$ cat src/rtl/fetch_unit.sv
// rtl/fetch_unit.sv - instruction fetch stage: PC, imem requests, prefetch FIFO
//
// Owns the program counter, issues sequential reads to a synchronous
// instruction memory (data returns one cycle after the request), and buffers
// returned instructions with their addresses in a DEPTH-entry FIFO drained by
// decode through a valid/ready handshake. A redirect from the datapath
// flushes buffered and in-flight work and restarts fetch at redirect_pc.
//
// Optional feature macro: FETCH_JUMP_PREDECODE_EN
//   When defined, an instruction whose opcode (instr[15:13]) equals
//   JUMP_OPCODE redirects fetch to {3'b000, instr[12:0]} as it is pushed.
//
// Ports:
//   clk, rst_n              clock (rising edge), asynchronous active-low reset
//   imem_req, imem_addr     read strobe and address to instruction memory
//   imem_rdata              read data, valid one cycle after imem_req
//   if_valid, if_instr,     FIFO head valid, instruction and its address
//   if_pc
//   id_ready                decode accepts the head this cycle
//   redirect, redirect_pc   taken jump/branch and its target
//   halt                    level: stop issuing new requests
//   fifo_count              occupied FIFO entries

module fetch_unit #(
  parameter int unsigned    DEPTH       = 4,
  parameter logic [15:0]    RESET_PC    = 16'h0000,
  parameter logic [2:0]     JUMP_OPCODE = 3'b010
) (
  input  logic                       clk,
  input  logic                       rst_n,
  output logic                       imem_req,
  output logic [15:0]                imem_addr,
  input  logic [15:0]                imem_rdata,
  output logic                       if_valid,
  output logic [15:0]                if_instr,
  output logic [15:0]                if_pc,
  input  logic                       id_ready,
  input  logic                       redirect,
  input  logic [15:0]                redirect_pc,
  input  logic                       halt,
  output logic [$clog2(DEPTH):0]     fifo_count
);

  localparam int unsigned AW = $clog2(DEPTH);
  localparam int unsigned CW = AW + 1;

`ifdef FETCH_JUMP_PREDECODE_EN
  localparam logic PREDECODE_EN = 1'b1;
`else
  localparam logic PREDECODE_EN = 1'b0;
`endif

  typedef enum logic [1:0] {
    S_IDLE = 2'd0,
    S_RUN  = 2'd1,
    S_HALT = 2'd2
  } state_t;

  state_t          state_q, state_d;
  logic [15:0]     pc_q, pc_d;
  logic            inflight_q, inflight_d;
  logic [15:0]     inflight_pc_q, inflight_pc_d;
  logic [AW-1:0]   wr_ptr_q, wr_ptr_d;
  logic [AW-1:0]   rd_ptr_q, rd_ptr_d;
  logic [CW-1:0]   count_q, count_d;
  logic [15:0]     hold_instr_q, hold_instr_d;
  logic [15:0]     hold_pc_q, hold_pc_d;

  logic [15:0]     instr_mem_q [DEPTH];
  logic [15:0]     pc_mem_q    [DEPTH];

  logic            head_valid;
  logic            pop;
  logic            push;
  logic            redir_ext;
  logic            jump_op;
  logic            jump_hit;
  logic            issue;
  logic [CW:0]     occupancy;

  always_comb begin
    head_valid = (count_q != '0);
    pop        = head_valid && id_ready;
    // Redirects are ignored while the unit is still coming out of reset.
    redir_ext  = redirect && (state_q != S_IDLE);
    // The response of last cycle's request is dropped if a redirect kills it.
    push       = inflight_q && !redir_ext;
    jump_op    = (imem_rdata[15:13] == JUMP_OPCODE);
    // An external redirect in the same cycle wins over a predecoded jump.
    jump_hit   = PREDECODE_EN && push && jump_op;
    // Reserve a slot for every outstanding response so a push never overflows.
    occupancy  = {1'b0, count_q} + {{CW{1'b0}}, inflight_q};
    issue      = (state_q == S_RUN) && !halt && !redir_ext && !jump_hit &&
                 (occupancy < (CW+1)'(DEPTH));
  end

  always_comb begin
    state_d = state_q;
    unique case (state_q)
      S_IDLE:  state_d = S_RUN;
      S_RUN:   if (halt)  state_d = S_HALT;
      S_HALT:  if (!halt) state_d = S_RUN;
      default: state_d = S_IDLE;
    endcase
  end

  always_comb begin
    pc_d          = pc_q;
    inflight_d    = issue;
    inflight_pc_d = inflight_pc_q;
    if (redir_ext) begin
      pc_d = redirect_pc;
    end else if (jump_hit) begin
      pc_d = {3'b000, imem_rdata[12:0]};
    end else if (issue) begin
      pc_d = pc_q + 16'd1;
    end
    if (issue) begin
      inflight_pc_d = pc_q;
    end
  end

  always_comb begin
    wr_ptr_d = wr_ptr_q;
    rd_ptr_d = rd_ptr_q;
    count_d  = count_q;
    if (redir_ext) begin
      wr_ptr_d = '0;
      rd_ptr_d = '0;
      count_d  = '0;
    end else begin
      wr_ptr_d = wr_ptr_q + {{(AW-1){1'b0}}, push};
      rd_ptr_d = rd_ptr_q + {{(AW-1){1'b0}}, pop};
      count_d  = count_q + {{AW{1'b0}}, push} - {{AW{1'b0}}, pop};
    end
  end

  // Track the head being shown so the outputs keep their last value when empty.
  always_comb begin
    hold_instr_d = hold_instr_q;
    hold_pc_d    = hold_pc_q;
    if (head_valid) begin
      hold_instr_d = instr_mem_q[rd_ptr_q];
      hold_pc_d    = pc_mem_q[rd_ptr_q];
    end
  end

  always_ff @(posedge clk or negedge rst_n) begin
    if (!rst_n) begin
      state_q       <= S_IDLE;
      pc_q          <= RESET_PC;
      inflight_q    <= 1'b0;
      inflight_pc_q <= 16'h0000;
      wr_ptr_q      <= '0;
      rd_ptr_q      <= '0;
      count_q       <= '0;
      hold_instr_q  <= 16'h0000;
      hold_pc_q     <= 16'h0000;
    end else begin
      state_q       <= state_d;
      pc_q          <= pc_d;
      inflight_q    <= inflight_d;
      inflight_pc_q <= inflight_pc_d;
      wr_ptr_q      <= wr_ptr_d;
      rd_ptr_q      <= rd_ptr_d;
      count_q       <= count_d;
      hold_instr_q  <= hold_instr_d;
      hold_pc_q     <= hold_pc_d;
    end
  end

  always_ff @(posedge clk or negedge rst_n) begin
    if (!rst_n) begin
      for (int i = 0; i < int'(DEPTH); i++) begin
        instr_mem_q[i] <= 16'h0000;
        pc_mem_q[i]    <= 16'h0000;
      end
    end else if (push) begin
      instr_mem_q[wr_ptr_q] <= imem_rdata;
      pc_mem_q[wr_ptr_q]    <= inflight_pc_q;
    end
  end

  assign imem_req   = issue;
  assign imem_addr  = pc_q;
  assign if_valid   = head_valid;
  assign if_instr   = head_valid ? instr_mem_q[rd_ptr_q] : hold_instr_q;
  assign if_pc      = head_valid ? pc_mem_q[rd_ptr_q]    : hold_pc_q;
  assign fifo_count = count_q;

endmodule

$ cat config.mk
export PLATFORM = asap7
export DESIGN_NAME = fetch_unit
export DESIGN_NICKNAME = d
export VERILOG_FILES = /design/src/rtl/fetch_unit.sv
export SDC_FILE = /design/constraint.sdc
export NUM_CORES = 1
export LEC_CHECK = 0
export BUFFER_PORTS_ARGS = -buffer_cell BUFx2_ASAP7_75t_R
export CORE_ASPECT_RATIO = 1.1
export CORE_MARGIN = 1
export CORE_UTILIZATION = 55
export CORNER = TC
export CTS_CLUSTER_DIAMETER = 50
export DETAILED_ROUTE_END_ITERATION = 10
export MAX_ROUTING_LAYER = M5
export PLACE_DENSITY = 0.76
export RECOVER_POWER = 25
export SETUP_SLACK_MARGIN = 10.0
export SYNTH_ARGS = -nofsm -noshare
export SYNTH_HDL_FRONTEND = slang
export SYNTH_SLANG_ARGS = --single-unit
$ cat constraint.sdc
# times in ps, capacitances in fF
create_clock -name clk -period 420 [get_ports clk]
set_input_delay 84 -clock clk [delete_from_list [all_inputs] [get_ports clk]]
set_output_delay 84 -clock clk [all_outputs]
set_load 3 [all_outputs]
==> results of run 1 <==
[routing by layer]
metal | track usage (%) | part of all wire, % | up-vias
M7 | - | 0 | -
M6 | - | 0 | 0
M5 | 1.785 | 2.0 | 0
M4 | 1.821 | 11 | 78
M3 | 23.19 | 52 | 744
M2 | 26.44 | 35 | 6110
M1 | - | - | 3837
[cells in the final DEF (no fill, tap or decap), drive strengths merged]
cell type,netlist,routed
DFFASRHQN,202,202
TIEHI,1,202
BUF,80,167
INV,156,156
OA21,115,115
NAND2,85,85
AND3,77,77
OR3,76,76
OA211,68,68
AOI21,64,64
AO21,39,39
AND2,14,14
AO31,11,11
XNOR2,9,9
OR2,8,8
OR4,7,7
OAI21,6,6
OR5,5,5
NOR2,4,4
NOR3,4,4
AO32,3,3
XOR2,2,2
AO211,2,2
MAJ,1,1
AND4,1,1
AND5,1,1
AO221,1,1
FA,1,1
[critical path, cell delays in order, from the launching register on]
cell and delay, ps:
DFFASRHQNx1 59, BUFx6f 26, BUFx24 28, NAND2x1 12, OA211x2 38, OR3x1 33
OA21x2 23, BUFx6f 19
[area by class of cell]
cell class                 count  area [um^2]  area share, %
tap                          128        3.732          2.074
multi-input combinational    604        63.09          35.06
sequential                   202        76.57          42.56
inverter                     156        6.911          3.841
clock buffer                  41        6.503          3.614
timing repair buffer         126        14.29          7.941
tie                          202        8.835          4.910
[flip-flops by register name, indices dropped and copies added, names as in the netlist]
| signal | count |
|---|---|
| wr_ptr_q | 2 |
| inflight_q | 1 |
| instr_mem_q | 64 |
| imem_addr | 16 |
| fifo_count | 3 |
| state_q | 2 |
| pc_mem_q | 64 |
| hold_instr_q | 16 |
| hold_pc_q | 16 |
| inflight_pc_q | 16 |
| rd_ptr_q | 2 |
[worst paths after layout]
path                               start           endpoint  slack [ps]  cells past startpoint
setup / recovery             rd_ptr_q[0]           if_pc[9]          -9                      7
hold / removal                      halt         state_q[1]          13                      2
setup reg to reg           fifo_count[0]      fifo_count[2]          68                      9
hold reg to reg             pc_mem_q[47]       pc_mem_q[47]          58                      1
max in group asynchronous          rst_n    hold_instr_q[9]          68                      4
min in group asynchronous          rst_n  inflight_pc_q[13]          19                      3
[cells by family after synthesis]
group	synth area share (%)
buffers and inverters	8.919
and+or+nand+nor	16.74
AOI/OAI and AO/OA	22.78
DFF	50.15
adders and majority gates	0.2196
other	0.02865
xor gates and xnor gates	1.155
[power by group]
part,leakage (nW),switching (W),total (W),internal [W]
sequential,37.3,0.000165,0.000963,0.000798
combinational,85.9,0.000661,0.00141,0.000752
clock,8.71,0.000200,0.000492,0.000291
[per-stage QoR]
step	area [um^2]	hold slack (ps)	util (%)
floorplan	161.5	56.11	-
global placement	167.5	57.90	61.26
detailed placement	167.5	58.39	61.26
CTS	179.6	9.639	65.69
global route	179.9	7.700	65.81
finish	179.9	12.81	65.81
[timing repair]
action / 4_1_cts / 5_1_grt
setup buffers: 4 / 0
setup endpoints to repair: 33 / 32
cloned: 7 / 0
resized for setup: 93 / 9
pin swaps: 10 / 11
hold buffers: 3 / 0
endpoints found under the hold margin: 13 / 0
==> flow_summary.ini, run 1 <==
[status]
status = finished with violations
violations = max-capacitance violations, max-slew violations, negative setup slack

[synthesis]
synthTopCellsByCount = 202 x DFFASRHQNx1, 155 x INVx1, 115 x OA21x2
yosys-top-cells-area = DFFASRHQNx1 50%, OA21x2 7.7%, OA211x2 5.2%
yosysSeqAreaShare_pct = 50.15
synthArstFlopShare_pct = 100.0
ys_ff_latch = 202
synth_area_um2 = 152.7
synthFlopType = DFFASRHQNx1
synth_top_cell_by_area = DFFASRHQNx1
synth.yosys.warnings = 1
synth_most_common_cell = DFFASRHQNx1
synth.avg_cell_area_um2 = 0.1464
synth_cells = 1043
synth.distinct_cells = 35
synth_top_area_share_pct = 50.15

[worst_setup_path]
cp_max_fo = 22
cp.arrival_ps = 345
critPathCaptureType = output port
critical_path_class = reg -> out
critPathLaunchType = register
critPathRequiredTime_ps = 336

[detailed_routing]
routedWlPerCell_um = 2.176
drc = 0
m2_length_um = 1118
vias = 10769
drtPass1Iterations = 4
routed_wl_um = 3175
first_iter_violations = 272
wl_m3_um = 1647
dr_wl_m4_um = 344
viasPerCell = 7.381
antenna_left = 0

[floorplanning]
die_h_um = 19.48
std_cell_rows = 64
io_pins = 90
core_area_um2 = 273.4
die_area_um2 = 348.3
fp.dieW_um = 17.89
start_util_pct = 55.84

[sta]
setup_ws_ps = -8.732
slew_headroom_pct = -116.1
period_share_pct = 102.1
final_max_slew_viol_count = 147
fin_setup_tns_ps = -128.0
rsz0062_at_grt = yes
hold_viol = 0
fin_skew_ps = 8.081
period_needed_ps = 428.7
setup_viol = 28
worst_pin_slew_ps = 691.6
clock.fmax_mhz = 2332

[clock_tree]
cts_buffer_depth = 3
clock-sinks = 202
htree_num_levels = 1
cts_root_buffer = BUFx4
clk_pin_slew_worst_paths_ps = 16
clkLatencyLatePin_ps = 97
cts_tree = built
numCtsBuffers = 25

[global_route]
grt_max_degree = 147
grt.total_usage_pct = 14.21
grt_pass1_vias = 9798
gr-total-overflow = 0
grt_pass1_wl_um = 5049

[finish]
antennaDiodeCount = 0
n_fill_cell = 1399
area_growth_syn_to_layout_pct = 17.85
fin_cells = 1459
drive_gt1_share_pct = 31.18
nNetsFinal = 1355

[placement]
dp_hpwl_um = 1852
dpl_worst_slack_ps = 60.77
place_inst = 1404
port_buffers = 89
gp_congestion = 0.5889

[pwr]
p_leak_nw = 131.8
peakVddDrop_mv = 7.674
finalPower_w = 0.002869
cellPowerDensity_mw_per_mm2 = 15940

[hold_path]
hp-class = in -> reg

[run]
maxCapViolations = 1
No activity file was read; power rests on OpenSTA's default activity.
==> run 2, diff against run 1 <==
- SKIP_LAST_GASP: not set -> 1
==> run 2 against run 1 <==
  * The flow still finishes with violations (max-capacitance violations, max-slew violations, negative setup slack)
  * Design area is essentially flat
  * Die area is the same
  * Count of clock-buffer cells in the layout is the same
  * Global-route usage is essentially flat
  * Via count grew 0.43%
  * Highest routed layer unchanged
  * Sequential share of layout area is essentially flat
  * Maximum frequency shrank 0.21%
  * Sequential cell count is the same
==> flow_summary.ini, run 2 (synthesized netlist as in run 1, its figures left out) <==
[status]
status = finished with violations
violations = max-capacitance violations, max-slew violations, negative setup slack

[run]
maxCapViolations = 1

[floorplanning]
std_cell_rows = 64
io_pins = 90
start_util_pct = 55.84
die_area_um2 = 348.3
fp.dieW_um = 17.89
die_h_um = 19.48
core_area_um2 = 273.4

[detailed_routing]
first_iter_violations = 247
routed_wl_um = 3192
drc = 0
vias = 10815
drtPass1Iterations = 4
routedWlPerCell_um = 2.179
viasPerCell = 7.382
antenna_left = 0

[pwr]
p_leak_nw = 131.2
cellPowerDensity_mw_per_mm2 = 15830
finalPower_w = 0.002849
peakVddDrop_mv = 7.642

[clock_tree]
numCtsBuffers = 25
cts_tree = built
cts_buffer_depth = 3
htree_num_levels = 1
clkLatencyLatePin_ps = 96
clock-sinks = 202
cts_root_buffer = BUFx4
clk_pin_slew_worst_paths_ps = 16

[placement]
port_buffers = 89
gp_congestion = 0.5889
dp_hpwl_um = 1852
dpl_worst_slack_ps = 60.77

[worst_setup_path]
cp.depth = 7
path_cells = BUFx6f -> BUFx24 -> NAND2x1 -> OA211x2 -> OR3x1 -> OA21x2 -> BUFx3
critPathLaunchType = register
critPathTopFamily = buffers and inverters
critical_path_class = reg -> out
cp.arrival_ps = 346
critPathBufInv = 3
critPathRequiredTime_ps = 336
critPathSlowestCell = DFFASRHQNx1
reg2regPathDepth = 9
cp_slowest_stage_delay_ps = 59
cp_max_fo = 22
critPathCaptureType = output port

[sta]
setup_ws_ps = -9.630
period_needed_ps = 429.6
clock.fmax_mhz = 2328
slew_headroom_pct = -120.1
fin_skew_ps = 7.357
hold_viol = 0
final_max_slew_viol_count = 147
rsz0062_at_grt = yes
whs_ps = 13.04
setup_viol = 24
worst_pin_slew_ps = 704.5
period_share_pct = 102.3

[global_route]
grt_max_degree = 147
grt_pass1_vias = 9759
m2_usage_pct = 26.56
grt.total_usage_pct = 14.19
use_m3_pct = 23.07
use_m4_pct = 1.776
grt_pass1_wl_um = 5038
busiest_layer = M2
gr-total-overflow = 0

[finish]
drive_gt1_share_pct = 31.71
n_fill_cell = 1415
area_growth_syn_to_layout_pct = 17.87
regArea_um2 = 76.57
multiInputGateArea_um2 = 63.26
reg.largest.list = instr_mem_q x64, pc_mem_q x64
antennaDiodeCount = 0
nNetsFinal = 1361
final_cell_mix = 202 x DFFASRHQNx1, 202 x TIEHIx1, 154 x INVx1

[hold_path]
whs_path_depth = 2
hp-class = in -> reg
## run 2: cell types whose count changed in the layout (fill, tap and decap cells not counted)
cell,previous run,this run
BUFx6f,35,22
NAND2x2,14,17
BUFx8,31,32
BUFx2,67,77
BUFx3,18,26
NAND2x1,71,68
BUFx5,1,0
BUFx12f,6,7
## run 2: final timing paths
kind                          startpoint               to  slack (ps)
min in group asynchronous          rst_n    imem_addr[11]          19
max                          rd_ptr_q[0]        if_pc[13]         -10
max in group asynchronous          rst_n  instr_mem_q[62]          59
max reg2reg                fifo_count[0]    fifo_count[2]          68
min reg2reg                 pc_mem_q[47]     pc_mem_q[47]          58
min                                 halt       state_q[1]          13
## run 2: per-stage QoR
| stage | util, % | instances | setup TNS [ps] | instance area, um^2 |
|---|---|---|---|---|
| after detailed placement | 61.26 | 1404 | 0 | 167.5 |
| final | 65.82 | 1465 | -132.7 | 180.0 |
| after global routing | 65.82 | 1465 | -523.3 | 180.0 |
| after CTS | 65.21 | 1459 | -132.0 | 178.3 |
| after floorplan | - | 1244 | 0 | 161.5 |
| after global placement | 61.26 | 1404 | 0 | 167.5 |
## run 2: cell type report
class | count | area share [%]
multi-input cells | 604 | 35.15
flip-flops and latches | 202 | 42.55
well taps | 128 | 2.074
tie cells | 202 | 4.910
clock buffers | 41 | 3.613
repair buffers | 132 | 7.859
inverters | 156 | 3.840
## run 2: repair_timing
| item | CTS | global route |
|---|---|---|
| pin swaps | 10 | 17 |
| hold endpoints to repair | 13 | 0 |
| setup endpoints to repair | 33 | 32 |
| gates cloned | 7 | 1 |
| setup buffers | 4 | 5 |
| resized for setup | 61 | 23 |
| hold buffers | 3 | 0 |
## run 2: metal layers
layer | up-vias | wire (um)
M6 | 0 | 0
M2 | 6119 | 1117
M1 | 3849 | -
M4 | 77 | 361
M7 | - | 0
M3 | 770 | 1648
M5 | 0 | 65
## run 2: worst register-to-register path: stages (launching register included)
cell	delay, ps
DFFASRHQNx1	61
AND3x1	26
INVx1	44
BUFx6f	44
AND2x2	40
OA21x2	32
OAI21x1	14
FAx1	25
XNOR2x2	41
AND2x2	19
## run 2: report_power, final
group | internal [W] | switching, W
Combinational | 0.000732 | 0.000660
Clock | 0.000291 | 0.000200
Sequential | 0.000799 | 0.000167
==> run 3, diff against run 2 <==
- PLACE_DENSITY: 0.76 -> 0.86
==> run 3 against run 2 <==
  * The flow finishes with violations (negative setup slack)
  * Utilization decreased by 0.42 points
  * First-iteration DRC count increased by 8.9%
  * Setup slack lost 1.1 ps
  * Register-to-register slack improved by 24 ps
  * Sequential cell count stayed put
  * Hold slack worse by 1.2 ps
  * Clock power down 12%
  * Power fell by 2.3%
  * Non-clock buffer count is 5 higher
  * Largest power group unchanged
  * Highest routed layer unchanged
==> flow_summary.ini, run 3 (synthesized netlist as in run 1, its figures left out) <==
[status]
status = finished with violations
violations = negative setup slack

[clock_tree]
numCtsBuffers = 24
cts_root_buffer = BUFx4
clk_pin_slew_worst_paths_ps = 16
clkLatencyLatePin_ps = 96
cts_tree = built
cts_buffer_depth = 3
clock-sinks = 202
htree_num_levels = 1

[placement]
gp_congestion = 0.5905
dp_hpwl_um = 1930
post_dp_cell_area_um2 = 167.7
port_buffers = 89
place_inst = 1408

[sta]
period_share_pct = 102.6
slew_headroom_pct = 0.8802
period_needed_ps = 430.7
setup_ws_ps = -10.73
hold_viol = 0
fin_skew_ps = 6.969
setup_viol = 27
fin_setup_tns_ps = -171.2
final_max_slew_viol_count = 0
clock.fmax_mhz = 2322
worst_pin_slew_ps = 317.2
rsz0062_at_grt = yes

[pwr]
peakVddDrop_mv = 7.578
p_leak_nw = 129.7
cellPowerDensity_mw_per_mm2 = 15570
finalPower_w = 0.002784

[finish]
antennaDiodeCount = 0
regArea_um2 = 76.57
final_core_util_pct = 65.40
nNetsFinal = 1365
reg.largest.list = instr_mem_q x64, pc_mem_q x64
drive_gt1_share_pct = 31.27
fin_cells = 1468
n_fill_cell = 1266
fin_area_um2 = 178.8
multiInputGateArea_um2 = 62.85
final_cell_mix = 202 x DFFASRHQNx1, 202 x TIEHIx1, 155 x INVx1
area_growth_syn_to_layout_pct = 17.11

[global_route]
grt_max_degree = 79
grt.total_usage_pct = 14.15
grt_pass1_wl_um = 5026
gr-total-overflow = 0
grt_pass1_vias = 9752

[run]
maxCapViolations = 0

[worst_setup_path]
critPathLaunch = rd_ptr_q[0]
worstSetupEndpoint = if_instr[6]
critical_path_class = reg -> out
reg2reg_to = instr_mem_q[61]
critPathCaptureType = output port
critPathRequiredTime_ps = 336
cp.arrival_ps = 347
r2r_start = wr_ptr_q[1]
cp_max_fo = 23
reg2reg_setup_slack_ps = 92
reg2regPathDepth = 3
critPathLaunchType = register

[hold_path]
whs_path_depth = 2
hp-class = in -> reg

[floorplanning]
std_cell_rows = 64
start_util_pct = 55.84
io_pins = 90
die_area_um2 = 348.3
core_area_um2 = 273.4
fp.dieW_um = 17.89
die_h_um = 19.48

[detailed_routing]
drc = 0
vias = 10776
routed_wl_um = 3179
drtPass1Iterations = 4
routedWlPerCell_um = 2.166
first_iter_violations = 269
viasPerCell = 7.341
antenna_left = 0
run 3: final cells by class:
type	instances	area share (%)
sequential	202	42.82
multi-input combinational	604	35.15
timing repair buffer	137	8.023
tie	202	4.941
inverter	156	3.849
clock buffer	39	3.123
tap	128	2.087
run 3: worst min path at each step:
stage / start / endpoint
6_report: halt / state_q[1]
5_1_grt: halt / state_q[1]
4_1_cts: rst_n / pc_mem_q[23]
3_5_place_dp: pc_mem_q[47] / pc_mem_q[47]
3_3_place_gp: pc_mem_q[47] / pc_mem_q[47]
2_1_floorplan: pc_mem_q[32] / pc_mem_q[32]
run 3: critical path: stages (launching register included):
cell and delay, ps:
DFFASRHQNx1 59, BUFx6f 26, BUFx24 29, NAND2x1 12, OA211x2 38, OR3x1 31
OA21x2 21, BUFx3 23
run 3: through the flow:
stage	hold WS, ps	worst slack [ps]
floorplan	56.11	102.2
global placement	57.64	64.29
detailed placement	58.07	57.88
CTS	2.732	-6.579
global route	6.277	-19.51
finish	11.82	-10.73
run 3: routing by layer:
layer,up-vias,GRT usage [%],wire length [um]
M1,3856,-,-
M2,5949,25.55,1023
M3,893,23.52,1659
M4,78,2.212,433
M5,0,1.591,62
M6,0,-,0
M7,-,-,0
run 3: report_power, final:
| group | internal [W] | leakage, nW | switching, W | total (W) |
|---|---|---|---|---|
| logic | 0.000730 | 85.2 | 0.000658 | 0.00139 |
| clock network | 0.000243 | 7.25 | 0.000190 | 0.000434 |
| registers | 0.000797 | 37.3 | 0.000165 | 0.000961 |
| total | 0.00177 | 130 | 0.00101 | 0.00278 |
run 3: repair_timing:
action	CTS	global route
hold buffers	0	1
endpoints found under the setup margin	34	33
gates cloned	6	1
gates resized for setup	62	11
pin swaps	16	15
hold endpoints to repair	0	4
setup buffers	12	1
